**config.mk**
```make
export PLATFORM = asap7
export DESIGN_NAME = banner_scroll_ctrl
export DESIGN_NICKNAME = d
export VERILOG_FILES = /design/src/rtl/banner_scroll_ctrl.sv
export SDC_FILE = /design/constraint.sdc
export NUM_CORES = 1
export LEC_CHECK = 0
export BUFFER_PORTS_ARGS = -buffer_cell BUFx2_ASAP7_75t_R
export CAP_MARGIN = 20
export CORE_UTILIZATION = 41
export CORNER = BC
export CTS_BUF_LIST = BUFx16f_ASAP7_75t_R
export CTS_CLUSTER_SIZE = 12
export DETAILED_ROUTE_END_ITERATION = 12
export PLACE_DENSITY_LB_ADDON = 0.25
export SLEW_MARGIN = 40
export SYNTH_ARGS = -nofsm -noshare
export SYNTH_HDL_FRONTEND = slang
export SYNTH_SLANG_ARGS = --single-unit
```
**constraint.sdc**
```tcl
# times in ps, capacitances in fF
create_clock -name clk -period 280 [get_ports clk]
set_input_delay 56 -clock clk [delete_from_list [all_inputs] [get_ports clk]]
set_output_delay 56 -clock clk [all_outputs]
set_load 3 [all_outputs]
```
**src/rtl/banner_scroll_ctrl.sv**
```systemverilog
// Banner sequencer: decodes UART bytes into a BCD digit buffer and scroll commands, and paces the shift register.
// Define BANNER_SPEED_EN to add the '+'/'-' speed register (tick period = DIV >> speed).
`timescale 1ns/1ps
module banner_scroll_ctrl #(
   parameter int W   = 4,
   parameter int N   = 6,
   parameter int DIV = 50_000_000
) (
   input  logic                   clk,
   input  logic                   reset,
   input  logic [7:0]             rx_data,
   input  logic                   rx_valid,
   output logic [W*N-1:0]         sr_data,
   output logic                   sr_write,
   output logic                   sr_start,
   output logic                   sr_pause,
   output logic                   sr_set_left,
   output logic                   sr_set_right,
   output logic                   running,
   output logic                   dir_left,
   output logic [$clog2(N+1)-1:0] step_cnt
);
   localparam int SW = $clog2(N+1);
   localparam int PW = $clog2(DIV);
   localparam logic [SW-1:0] STEP_LAST = SW'(N);

   typedef enum logic [1:0] {ST_IDLE, ST_WRITE, ST_ARM, ST_STEP} state_t;

   state_t                 state_reg;
   logic                   sr_write_reg, sr_start_reg, sr_pause_reg;
   logic                   write_pend_reg;
   logic [SW-1:0]          step_cnt_reg;
   logic [N-1:0][W-1:0]    buf_reg, buf_next;
   logic                   running_reg, dir_left_reg;
   logic                   left_pend_reg, right_pend_reg;
   logic [PW-1:0]          presc_reg, term;
   logic                   tick, speed_chg;

   logic is_digit, is_start, is_stop, is_left, is_right, is_clear;
   logic sched_write, force_reload;

   assign is_digit     = rx_valid && (rx_data >= 8'h30) && (rx_data <= 8'h39);
   assign is_start     = rx_valid && (rx_data == 8'h53);
   assign is_stop      = rx_valid && (rx_data == 8'h50);
   assign is_left      = rx_valid && (rx_data == 8'h4C);
   assign is_right     = rx_valid && (rx_data == 8'h52);
   assign is_clear     = rx_valid && (rx_data == 8'h43);
   assign sched_write  = (is_digit && !running_reg) || is_clear;
   assign force_reload = is_left || is_right;

   // Digit 0 is the newest (least significant) digit of the reload image.
   genvar gi;
   for (gi = 0; gi < N; gi++) begin : g_digit
      if (gi == 0) begin : g_head
         assign buf_next[gi] = is_clear ? '0 :
                               is_digit ? rx_data[W-1:0] : buf_reg[gi];
      end else begin : g_tail
         assign buf_next[gi] = is_clear ? '0 :
                               is_digit ? buf_reg[gi-1] : buf_reg[gi];
      end
   end

`ifdef BANNER_SPEED_EN
   localparam logic [31:0] DIV_W = 32'(DIV);
   logic [1:0] speed_reg;
   logic       is_inc, is_dec;

   assign is_inc    = rx_valid && (rx_data == 8'h2B);
   assign is_dec    = rx_valid && (rx_data == 8'h2D);
   assign speed_chg = (is_inc && speed_reg != 2'd3) || (is_dec && speed_reg != 2'd0);
   assign term      = PW'((DIV_W >> speed_reg) - 32'd1);

   always_ff @(posedge clk or posedge reset) begin
      if (reset)
         speed_reg <= 2'd0;
      else if (is_inc && speed_reg != 2'd3)
         speed_reg <= speed_reg + 2'd1;
      else if (is_dec && speed_reg != 2'd0)
         speed_reg <= speed_reg - 2'd1;
   end
`else
   assign speed_chg = 1'b0;
   assign term      = PW'(DIV - 1);
`endif

   always_ff @(posedge clk or posedge reset) begin
      if (reset)
         presc_reg <= '0;
      else if (speed_chg || presc_reg >= term)
         presc_reg <= '0;
      else
         presc_reg <= presc_reg + 1'b1;
   end
   assign tick = (presc_reg == term);

   // Ticks are only honoured in IDLE; a pending write always beats a tick.
   always_ff @(posedge clk or posedge reset) begin
      if (reset) begin
         state_reg      <= ST_IDLE;
         sr_write_reg   <= 1'b0;
         sr_start_reg   <= 1'b0;
         sr_pause_reg   <= 1'b0;
         write_pend_reg <= 1'b0;
         step_cnt_reg   <= '0;
      end else begin
         sr_write_reg <= 1'b0;
         sr_start_reg <= 1'b0;
         sr_pause_reg <= 1'b0;
         case (state_reg)
            ST_IDLE: begin
               if (write_pend_reg) begin
                  state_reg      <= ST_WRITE;
                  sr_write_reg   <= 1'b1;
                  write_pend_reg <= 1'b0;
               end else if (tick && running_reg) begin
                  if (step_cnt_reg == STEP_LAST) begin
                     state_reg    <= ST_WRITE;
                     sr_write_reg <= 1'b1;
                  end else begin
                     state_reg    <= ST_ARM;
                     sr_start_reg <= 1'b1;
                  end
               end
            end
            ST_WRITE: begin
               step_cnt_reg <= '0;
               state_reg    <= ST_IDLE;
            end
            ST_ARM: begin
               sr_pause_reg <= 1'b1;
               state_reg    <= ST_STEP;
            end
            default: begin
               step_cnt_reg <= step_cnt_reg + 1'b1;
               state_reg    <= ST_IDLE;
            end
         endcase
         if (sched_write)
            write_pend_reg <= 1'b1;
         if (force_reload)
            step_cnt_reg <= STEP_LAST;
      end
   end

   // Direction pulses wait out any load pulse; the latest L/R byte wins.
   always_ff @(posedge clk or posedge reset) begin
      if (reset) begin
         buf_reg        <= '0;
         running_reg    <= 1'b0;
         dir_left_reg   <= 1'b0;
         left_pend_reg  <= 1'b0;
         right_pend_reg <= 1'b0;
      end else begin
         buf_reg <= buf_next;
         if (is_start)
            running_reg <= 1'b1;
         else if (is_stop)
            running_reg <= 1'b0;
         if (is_left) begin
            dir_left_reg   <= 1'b1;
            left_pend_reg  <= 1'b1;
            right_pend_reg <= 1'b0;
         end else if (is_right) begin
            dir_left_reg   <= 1'b0;
            left_pend_reg  <= 1'b0;
            right_pend_reg <= 1'b1;
         end else if (!sr_write_reg) begin
            left_pend_reg  <= 1'b0;
            right_pend_reg <= 1'b0;
         end
      end
   end

   assign sr_data      = buf_reg;
   assign sr_write     = sr_write_reg;
   assign sr_start     = sr_start_reg;
   assign sr_pause     = sr_pause_reg;
   assign sr_set_left  = left_pend_reg && !sr_write_reg;
   assign sr_set_right = right_pend_reg && !sr_write_reg;
   assign running      = running_reg;
   assign dir_left     = dir_left_reg;
   assign step_cnt     = step_cnt_reg;

endmodule

```
==> results of run 1 <==
==> power breakdown <==
| part | total (W) | internal [W] | switching, W |
|---|---|---|---|
| sequential | 0.000307 | 0.000287 | 0.0000200 |
| clock | 0.000455 | 0.000299 | 0.000155 |
| combinational | 0.000160 | 0.0000737 | 0.0000863 |
| total | 0.000922 | 0.000660 | 0.000262 |
==> critical path, delay by kind of cell (launching register included) <==
kind / cells / cell delay, ps
AND/OR/NAND/NOR: 2 / 86
flip-flops: 1 / 50
AO/OA/AOI/OAI: 3 / 107
==> worst paths after layout <==
check | to | slack (ps)
setup / recovery | presc_reg[22] | 26
max in group asynchronous | presc_reg[16] | 173
hold / removal | sr_data[2] | 38
min in group asynchronous | sr_data[20] | 44
setup reg to reg | presc_reg[22] | 26
hold reg to reg | right_pend_reg | 48
==> placed cells by master, fill, tap and decap left out <==
master and n:
DFFASRHQNx1 63, TIEHIx1 63, INVx1 48, BUFx2 44, NAND2x1 35, OA211x2 27
AND3x1 14, AND2x2 12, OAI21x1 11, AO21x1 10, OR4x1 9, BUFx16f 9
OR2x2 8, OR5x1 7, OR3x1 7, NOR2x1 7, XOR2x2 5, OA21x2 4
OR3x4 4, AOI21x1 3, OR4x2 3, XNOR2x2 3, INVx3 3, BUFx3 3
AO221x1 2, NAND3x1 2, OR2x4 2, INVx2 2, BUFx6f 2, OR5x2 1
OR3x2 1, AND3x2 1, NOR3x1 1
==> cells by family (layout without fill, tap and decap cells) <==
kind of cell	Yosys count	after routing
AO/OA/AOI/OAI	57	57
other	1	63
AND/OR/NAND/NOR	114	114
flip-flops	63	63
XOR/XNOR	8	8
buffers and inverters	58	111
==> synthesized netlist by cell type (all sizes together) <==
library cell and n:
OR3 12, OA21 4, OR5 8, INV 46, OR4 12, NOR2 7
NAND3 2, AOI21 3, OR2 10, BUF 12, NAND2 35, XNOR2 3
DFFASRHQN 63, NOR3 1, AO21 10, OA211 27, AND3 15, AO221 2
XOR2 5, AND2 12, OAI21 11, TIEHI 1
==> per-layer routing <==
metal	share of wire (%)	track usage [%]	vias up
M6	0	0	0
M1	-	-	1170
M3	48	12.0	139
M5	3.1	2.07	0
M7	0	0	-
M2	41	15.0	1720
M4	7.7	1.90	31
==> area by class of cell <==
| type | count | area share, % |
|---|---|---|
| flip-flops and latches | 63 | 42.3 |
| clock inverters | 7 | 0.723 |
| repair buffers | 49 | 6.66 |
| clock buffers | 9 | 5.11 |
| inverters | 46 | 3.59 |
| tie cells | 63 | 4.88 |
| multi-input cells | 179 | 32.9 |
| well taps | 76 | 3.92 |
==> metrics by stage <==
stage          setup WS, ps  hold WS, ps
2_1_floorplan          35.6         45.5
4_1_cts                27.2         38.1
5_1_grt                21.6         37.7
6_report               26.2         38.3
3_3_place_gp           33.5         47.1
3_5_place_dp           30.6         47.7
==> summary.txt, run 1 <==
Clock tree
  – # Post-CTS Setup Buffers: 0
  – Clock slew at reported path FFs: 9 ps
  – Worst-Skew Late Latency: 37 ps
  – H-tree Lvls: 3
  – Hold buffers post-CTS: 0
  – CTS tree: done
  – CTS resizes: 0
  – CTS Root Cell: BUFx16f
  – Inserted Clock Buffers: 9
  – Clock sink total: 63
  – Maximum clock path buffer count: 2

Synth
  – Sequential share of the synthesized area: 52.5%
  – Yosys reg bits: 63
  – Compound-gate portion of the synthesized area: 14.0%
  – Post-synthesis adder-cell area fraction: 0%
  – Syn_area_per_cell: 0.151 µm²
  – Combinational family with the most area after synthesis: simple AND/OR/NAND/NOR gates
  – XOR/XNOR Fraction of Synth Area: 2.82%
  – Syn Inst Count: 301
  – Largest cells by area after synthesis: DFFASRHQNx1, OA211x2, NAND2x1
  – Distinct cells, synth: 30
  – Mapped Area: 45.5 µm²
  – Syn. warnings: 1
  – Top cell type's share of synthesized area: 52.5%
  – Synth area leader: DFFASRHQNx1
  – Simple-Gate Fraction of Synth Area: 24.0%

Floorplanning
  – Core area: 107 µm²
  – Die Y: 12.5 µm
  – Die Area: 157 µm²
  – Row count: 38
  – # IOs: 45
  – Die width: 12.5 µm
  – Initial Util: 42.3%

Final layout
  – Fillcell total: 560
  – Max reg flops: 26
  – Layout cell share with drive strength beyond 1: 32.2%
  – Core Util, Final: 52.6%
  – Synth-to-Final Area Change: 24.2%
  – Finished Cell Area: 56.5 µm²
  – Diodes inserted: 0
  – Final nets: 422
  – Multi-input logic area: 18.6 µm²
  – Register area: 23.9 µm²
  – Layout Cells excl Fill: 492

Placement
  – Global placer's final weighted congestion: 0.510
  – Dpl hpwl: 548 µm
  – Post-Place Cells: 476
  – I/O Buffers: 44
  – Placed cell area: 53.2 µm²

Critical path
  – FF-to-FF Start: presc_reg[1]
  – Required @ worst endpoint: 310 ps
  – Crit end category: flop
  – CP arrival: 284 ps
  – Critical path's largest stage delay: 50 ps
  – Worst Path Max Fanout: 26
  – WS Path Type: reg2reg
  – Highest-delay cell along the critical path: DFFASRHQNx1
  – Startpoint Class: flop
  – Critical Path Most Common Cell: OA211x2
  – Critical-path cell list: OR5x2, OR3x4, OA21x2, OA211x2, OA211x2
  – CP Launch Point: presc_reg[1]
  – Worst reg-to-reg path cell count: 5

Drt
  – Final ANT Viol Nets: 0
  – WL final: 769 µm
  – DRT iter0 DRCs: 57
  – M4 WL: 59 µm
  – Routed vias: 3060
  – M2 Wirelength: 315 µm
  – M3 wire len: 369 µm
  – Drt pass-1 iters: 3
  – Via density per instance: 6.22
  – Wire per inst: 1.56 µm
  – DRC errors left: 0

Timing
  – Setup Skew: 2.98 ps
  – RSZ-0062 raised after global routing: false
  – Measured slew at the worst slew-check pin: 122 ps
  – Max-slew violation count: 0
  – Final setup viols: 0
  – Final Hold Fails: 0
  – Max Fclk: 3940 MHz
  – Relative slew slack: 61.8%
  – Tcrit/Tclk final: 90.6%
  – TNS Setup: 0 ps
  – Crit path time final: 254 ps

Power
  – Maximum vdd ir drop: 6750 µV
  – Tot Pwr: 0.000922 W
  – Ratio of total power to cell area: 16300 nW/µm²
  – Leakage power: 29.8 nW

Worst hold path
  – Hold Path Stages: 2
  – Worst hold path class: in2reg
  – Hold path start: rx_data[2]

Global routing
  – Gr usage total: 6.29%
  – Gr ovfl total: 0
  – Pin count of the biggest net entering global routing: 49
  – First-pass GRT wire length: 1.30 mm
  – Vias in the first global route: 2939

Run
  – Max Cap Violations: 0

Status
  – Outcome: finished, final reports clean
(Power assumes the default switching activity.)
==> run 2: changes to the inputs <==
--- a/config.mk
+++ b/config.mk
@@ -5,9 +5,10 @@
 export SDC_FILE = /design/constraint.sdc
 export NUM_CORES = 1
 export LEC_CHECK = 0
+export ABC_AREA = 1
 export BUFFER_PORTS_ARGS = -buffer_cell BUFx2_ASAP7_75t_R
 export CAP_MARGIN = 20
-export CORE_UTILIZATION = 41
+export CORE_UTILIZATION = 59
 export CORNER = BC
 export CTS_BUF_LIST = BUFx16f_ASAP7_75t_R
 export CTS_CLUSTER_SIZE = 12
==> run 2 against run 1 <==
Net effect: first-iteration DRC count decreased by 32%; flip-flop and latch count unchanged; global-route usage grew 1.8 points; maximum frequency is 13% higher; die area shrank 18%; largest power group unchanged; area after synthesis grew 13%; core utilization grew 20 points; power up 22%; via count grew 3.0%; combinational power increased by 54%; worst setup slack improved by 28 ps; final cell count up 7.7%.
==> summary.txt, run 2 <==
Status
  – Outcome: finished, final reports clean

Final layout
  – Multi-input logic area: 23.5 µm²
  – Diodes inserted: 0
  – Most frequent cells in the layout: INVx1, DFFASRHQNx1, TIEHIx1, BUFx2, NOR2x1
  – Commonest non-fill, non-tap cell in the layout: INVx1
  – Max reg flops: 26
  – Synth-to-Final Area Change: 21.2%
  – Fillcell total: 441
  – Layout cell share with drive strength beyond 1: 25.8%
  – Final nets: 468
  – Finished Cell Area: 62.3 µm²
  – Register area: 23.9 µm²

Synth
  – Synth area leader: DFFASRHQNx1
  – Distinct cells, synth: 25
  – Yosys reg bits: 63
  – Syn Inst Count: 343
  – Largest cells by area after synthesis: DFFASRHQNx1, NOR2x1, OAI22x1
  – Sequential share of the synthesized area: 46.5%
  – Ys flop type: DFFASRHQNx1
  – Top-count cell post-synth: INVx1
  – Mapped Area: 51.4 µm²
  – Commonest cells in the netlist: INVx1, DFFASRHQNx1, NOR2x1, NAND2x1, OAI22x1
  – Syn_area_per_cell: 0.150 µm²
  – Asr flop ratio synth: 100%
  – Syn. warnings: 1
  – Top cell type's share of synthesized area: 46.5%

Critical path
  – R2R setup slack: 54 ps
  – FF-to-FF End: presc_reg[10]
  – CP arrival: 247 ps
  – Worst reg-to-reg path cell count: 8
  – Crit end category: flop
  – Setup crit end: presc_reg[10]
  – FF-to-FF Start: presc_reg[24]
  – Required @ worst endpoint: 301 ps
  – CP Launch Point: presc_reg[24]
  – Worst Path Max Fanout: 15
  – WS Path Type: reg2reg
  – Startpoint Class: flop

Clock tree
  – # Post-CTS Setup Buffers: 0
  – Inserted Clock Buffers: 9
  – Clock slew at reported path FFs: 8 ps
  – H-tree Lvls: 3
  – Maximum clock path buffer count: 2
  – CTS tree: done
  – Clock sink total: 63
  – CTS Root Cell: BUFx16f
  – Hold buffers post-CTS: 0
  – CTS resizes: 0
  – Worst-Skew Late Latency: 37 ps

Worst hold path
  – Hold path start: sr_data[21]
  – Worst hold path class: reg2reg

Timing
  – WHS: 37.6 ps
  – Final Hold Fails: 0
  – RSZ-0062 raised after global routing: false
  – Setup Skew: 3.65 ps
  – Measured slew at the worst slew-check pin: 99.1 ps
  – Tcrit/Tclk final: 80.6%
  – Relative slew slack: 69.0%
  – TNS Setup: 0 ps
  – Max Fclk: 4430 MHz
  – Crit path time final: 226 ps
  – Final setup viols: 0
  – Max-slew violation count: 0

Power
  – Leakage power: 29.5 nW
  – Maximum vdd ir drop: 7460 µV
  – Ratio of total power to cell area: 18100 nW/µm²

Global routing
  – Gr usage total: 8.11%
  – Pin count of the biggest net entering global routing: 36
  – Gr ovfl total: 0
  – First-pass GRT wire length: 1.32 mm
  – Vias in the first global route: 2958

Floorplanning
  – Initial Util: 60.3%
  – Row count: 34
  – Core area: 85.3 µm²
  – Die Y: 11.3 µm
  – Die Area: 128 µm²
  – Die width: 11.3 µm
  – # IOs: 45

Drt
  – M3 wire len: 389 µm
  – Wire per inst: 1.48 µm
  – WL final: 783 µm
  – DRT iter0 DRCs: 39
  – Routed vias: 3152
  – Final ANT Viol Nets: 0
  – M2 Wirelength: 293 µm
  – DRC errors left: 0
  – Drt pass-1 iters: 4
  – M4 WL: 72 µm
  – Via density per instance: 5.95

Placement
  – Dpl hpwl: 608 µm
  – Global placer's final weighted congestion: 0.589
  – I/O Buffers: 44
  – Placed cell area: 58.8 µm²

Run
  – Max Cap Violations: 0
run 2: cell count changes after synthesis, moves of 6 or more:
cell,delta
AOI21x1,+6
OA211x2,-27
OR2x2,-8
NOR2x1,+35
OR3x1,-7
OAI22x1,+22
OR4x1,-6
OR5x1,-7
INVx1,+19
NOR2x2,+18
NAND2x1,-9
NAND2x2,+6
BUFx2,-6
run 2: power by group:
group	switching, W	total (W)	internal [W]
Sequential	0.0000650	0.000402	0.000337
Combinational	0.000144	0.000247	0.000103
Clock	0.000172	0.000478	0.000306
Total	0.000382	0.00113	0.000745
run 2: through the flow:
stage               instances  setup WS (ps)  total power [W]  utilization, %
detailed placement        514           57.5         0.000656            68.9
global placement          514           60.6         0.000652            68.9
global route              530           42.2          0.00116            73.0
CTS                       530           54.4          0.00113            73.0
finish                    530           54.4          0.00113            73.0
floorplan                 405           94.0         0.000578               -
run 2: logic make-up (layout without fill, tap and decap cells):
kind of cell	after synthesis	after routing	share of synthesized area [%]
buf+inv	73	130	7.69
simple gates	130	130	26.2
compound gates	59	59	14.3
xor+xnor	17	17	5.31
other cells	1	63	0.0851
flops	63	63	46.5
run 2: area by class of cell:
cell class	count	area share, %
inverter	66	4.71
tie	63	4.43
tap	68	3.19
multi-input combinational	206	37.8
timing repair buffer	48	6.00
clock buffer	9	4.64
sequential	63	38.4
clock inverter	7	0.937
run 2: metal layers:
| metal | track usage [%] | share of wire (%) | vias up |
|---|---|---|---|
| M2 | 18.1 | 37 | 1735 |
| M3 | 15.8 | 50 | 143 |
| M7 | 0 | 0 | - |
| M1 | - | - | 1241 |
| M6 | 0 | 0 | 0 |
| M5 | 3.10 | 3.4 | 0 |
| M4 | 3.05 | 9.2 | 33 |
run 2: worst min path at each step:
stage | endpoint | cells past startpoint
6_report | sr_data[21] | 1
5_1_grt | sr_data[0] | 3
4_1_cts | sr_data[0] | 3
3_5_place_dp | sr_data[21] | 1
3_3_place_gp | sr_data[22] | 1
2_1_floorplan | sr_data[23] | 1
run 2: critical path, stage by stage (launching register included):
cell and delay, ps:
DFFASRHQNx1 58, INVx3 12, NOR2x1 9, NAND2x1 15, NOR2x2 12, AOI22x1 19
NAND2x2 35, BUFx6f 32, NOR2x1 11
==> run 3: changes to the inputs <==
--- a/config.mk
+++ b/config.mk
@@ -5,10 +5,10 @@
 export SDC_FILE = /design/constraint.sdc
 export NUM_CORES = 1
 export LEC_CHECK = 0
-export ABC_AREA = 1
+export ABC_AREA = 0
 export BUFFER_PORTS_ARGS = -buffer_cell BUFx2_ASAP7_75t_R
 export CAP_MARGIN = 20
-export CORE_UTILIZATION = 59
+export CORE_UTILIZATION = 52
 export CORNER = BC
 export CTS_BUF_LIST = BUFx16f_ASAP7_75t_R
 export CTS_CLUSTER_SIZE = 12
==> constraint.sdc (replaced) <==
# times in ps, capacitances in fF
create_clock -name clk -period 200 [get_ports clk]
set_input_delay 40 -clock clk [delete_from_list [all_inputs] [get_ports clk]]
set_output_delay 40 -clock clk [all_outputs]
set_load 3 [all_outputs]
==> run 3 against run 2 <==
Net effect: final cell count shrank 2.1%; wire length grew 0.89%; maximum frequency grew 1.0%; via count grew 2.8%; critical path type unchanged; global-route usage shrank 0.12 points; the run now ends with setup timing unresolved; largest cell class unchanged; register-to-register slack lost 78 ps; non-clock buffer count grew 36; largest power group unchanged; critical endpoint is now presc_reg[14]; worst setup slack lost 78 ps; sequential share of layout area grew 1.5 points; clock power grew 40%; highest routed layer unchanged; power grew 17%; critical path depth shrank 2.
==> summary.txt, run 3 (synthesis gave the netlist of run 1 again) <==
Status
  – Outcome: finished, violations left
  – Failing checks: setup timing

Timing
  – WHS: 21.6 ps
  – RSZ-0062 raised after global routing: true
  – Max-slew violation count: 0
  – Final setup viols: 29
  – Measured slew at the worst slew-check pin: 81.2 ps
  – Tcrit/Tclk final: 112%
  – Final WS setup: -23.3 ps
  – Relative slew slack: 74.6%
  – Crit path time final: 223 ps
  – Max Fclk: 4480 MHz
  – Setup Skew: 2.96 ps
  – Final Hold Fails: 0

Power
  – Ratio of total power to cell area: 22100 nW/µm²
  – Leakage power: 36.1 nW
  – Maximum vdd ir drop: 9670 µV

Final layout
  – Fillcell total: 439
  – Diodes inserted: 0
  – Register area: 23.9 µm²
  – Layout Cells excl Fill: 519
  – Layout cell share with drive strength beyond 1: 38.4%
  – Most frequent cells in the layout: DFFASRHQNx1, TIEHIx1, INVx1, BUFx2, NAND2x1
  – Final nets: 457
  – Finished Cell Area: 59.9 µm²
  – Max reg flops: 26
  – Synth-to-Final Area Change: 31.7%
  – Multi-input logic area: 18.7 µm²

Critical path
  – Worst Path Max Fanout: 6
  – CP arrival: 245 ps
  – Startpoint Class: flop
  – Highest-delay cell along the critical path: OR5x2
  – Critical path's largest stage delay: 43 ps
  – WS Path Type: reg2reg
  – Crit end category: flop
  – Required @ worst endpoint: 222 ps
  – Critical-path cell list: OR5x2, OR5x1, BUFx6f, OR4x2, XOR2x2, AND2x2

Floorplanning
  – Row count: 34
  – Core area: 85.3 µm²
  – Initial Util: 53.3%
  – # IOs: 45
  – Die Area: 129 µm²
  – Die width: 11.4 µm
  – Die Y: 11.4 µm

Drt
  – DRT iter0 DRCs: 111
  – M3 wire len: 379 µm
  – WL final: 790 µm
  – Final ANT Viol Nets: 0
  – Drt pass-1 iters: 2
  – M4 WL: 81 µm
  – Routed vias: 3239
  – DRC errors left: 0
  – M2 Wirelength: 300 µm
  – Via density per instance: 6.24
  – Wire per inst: 1.52 µm

Clock tree
  – Hold buffers post-CTS: 0
  – Clock slew at reported path FFs: 9 ps
  – CTS tree: done
  – Worst-Skew Late Latency: 37 ps
  – Maximum clock path buffer count: 2
  – H-tree Lvls: 3
  – Clock sink total: 63
  – CTS Root Cell: BUFx16f
  – Inserted Clock Buffers: 9

Placement
  – Dpl hpwl: 577 µm
  – Placed cell area: 56.1 µm²
  – Global placer's final weighted congestion: 0.542
  – I/O Buffers: 44
  – Post-Place Cells: 501

Global routing
  – Gr ovfl total: 0
  – Gr usage total: 7.99%
  – Pin count of the biggest net entering global routing: 36
  – First-pass GRT wire length: 1.32 mm
  – Vias in the first global route: 2968

Worst hold path
  – Worst hold path class: in2async

Run
  – Max Cap Violations: 0
## run 3: cell count changes in the layout (fill, tap and decap cells not counted), moves of 6 or more
| cell | delta |
|---|---|
| OR5x1 | +7 |
| NOR2x2 | -18 |
| INVx1 | -19 |
| OR4x1 | +6 |
| NAND2x2 | -6 |
| OR2x2 | +8 |
| OR3x1 | +7 |
| AOI21x1 | -6 |
| NAND2x1 | +9 |
| OA211x2 | +27 |
| OAI22x1 | -22 |
| NOR2x1 | -35 |
| BUFx3 | +32 |
## run 3: final cells by class
type	instances	share of cell area (%)
timing repair buffer	84	11.8
inverter	46	3.38
clock buffer	9	4.82
clock inverter	7	0.973
multi-input combinational	179	31.3
sequential	63	39.9
tie	63	4.60
tap	68	3.31
## run 3: where the power goes
group | leakage, nW | switching [W] | internal [W]
clock | 3.36 | 0.000240 | 0.000428
combinational | 25.7 | 0.000122 | 0.000105
sequential | 7.05 | 0.0000284 | 0.000402
## run 3: layer usage
layer	GRT usage (%)	vias up	share of wire [%]
M6	0	0	0
M2	18.8	1782	38
M1	-	1241	-
M7	0	-	0
M4	2.28	31	10
M3	15.1	185	48
M5	3.50	0	3.5
## run 3: worst max-delay path, delay by kind of cell (launching register included)
kind | cells | cell delay (ps)
and+or+nand+nor | 4 | 123
DFF | 1 | 41
xor gates and xnor gates | 1 | 25
buffers and inverters | 1 | 18
## run 3: metrics by stage
| stage | utilization [%] | setup WS, ps | TNS, ps | total power [W] |
|---|---|---|---|---|
| after CTS | 70.3 | -25.3 | -388 | 0.00133 |
| final | 70.3 | -23.3 | -359 | 0.00132 |
| after global placement | 65.9 | -19.9 | -262 | 0.000660 |
| after floorplan | - | -39.7 | -669 | 0.000594 |
| after detailed placement | 65.9 | -22.0 | -323 | 0.000662 |
| after global routing | 70.3 | -27.5 | -500 | 0.00136 |
## run 3: final timing paths
kind	from	end	slack, ps	depth (start not counted)
min in group clk	rx_data[3]	sr_data[3]	22	2
worst min register to register	dir_left	dir_left	48	2
max in group asynchronous	reset	sr_data[7]	120	3
worst min-delay path	reset	presc_reg[21]	22	2
worst max register to register	presc_reg[4]	presc_reg[14]	-23	6
worst max-delay path	presc_reg[4]	presc_reg[14]	-23	6
## run 3: what timing repair did
| item | CTS | global route |
|---|---|---|
| setup endpoints to repair | 30 | 30 |
| setup buffers | 1 | 0 |
| resized for setup | 3 | 0 |
| gates cloned | 1 | 0 |
| pin swaps | 17 | 3 |
| hold endpoints to repair | 0 | 0 |
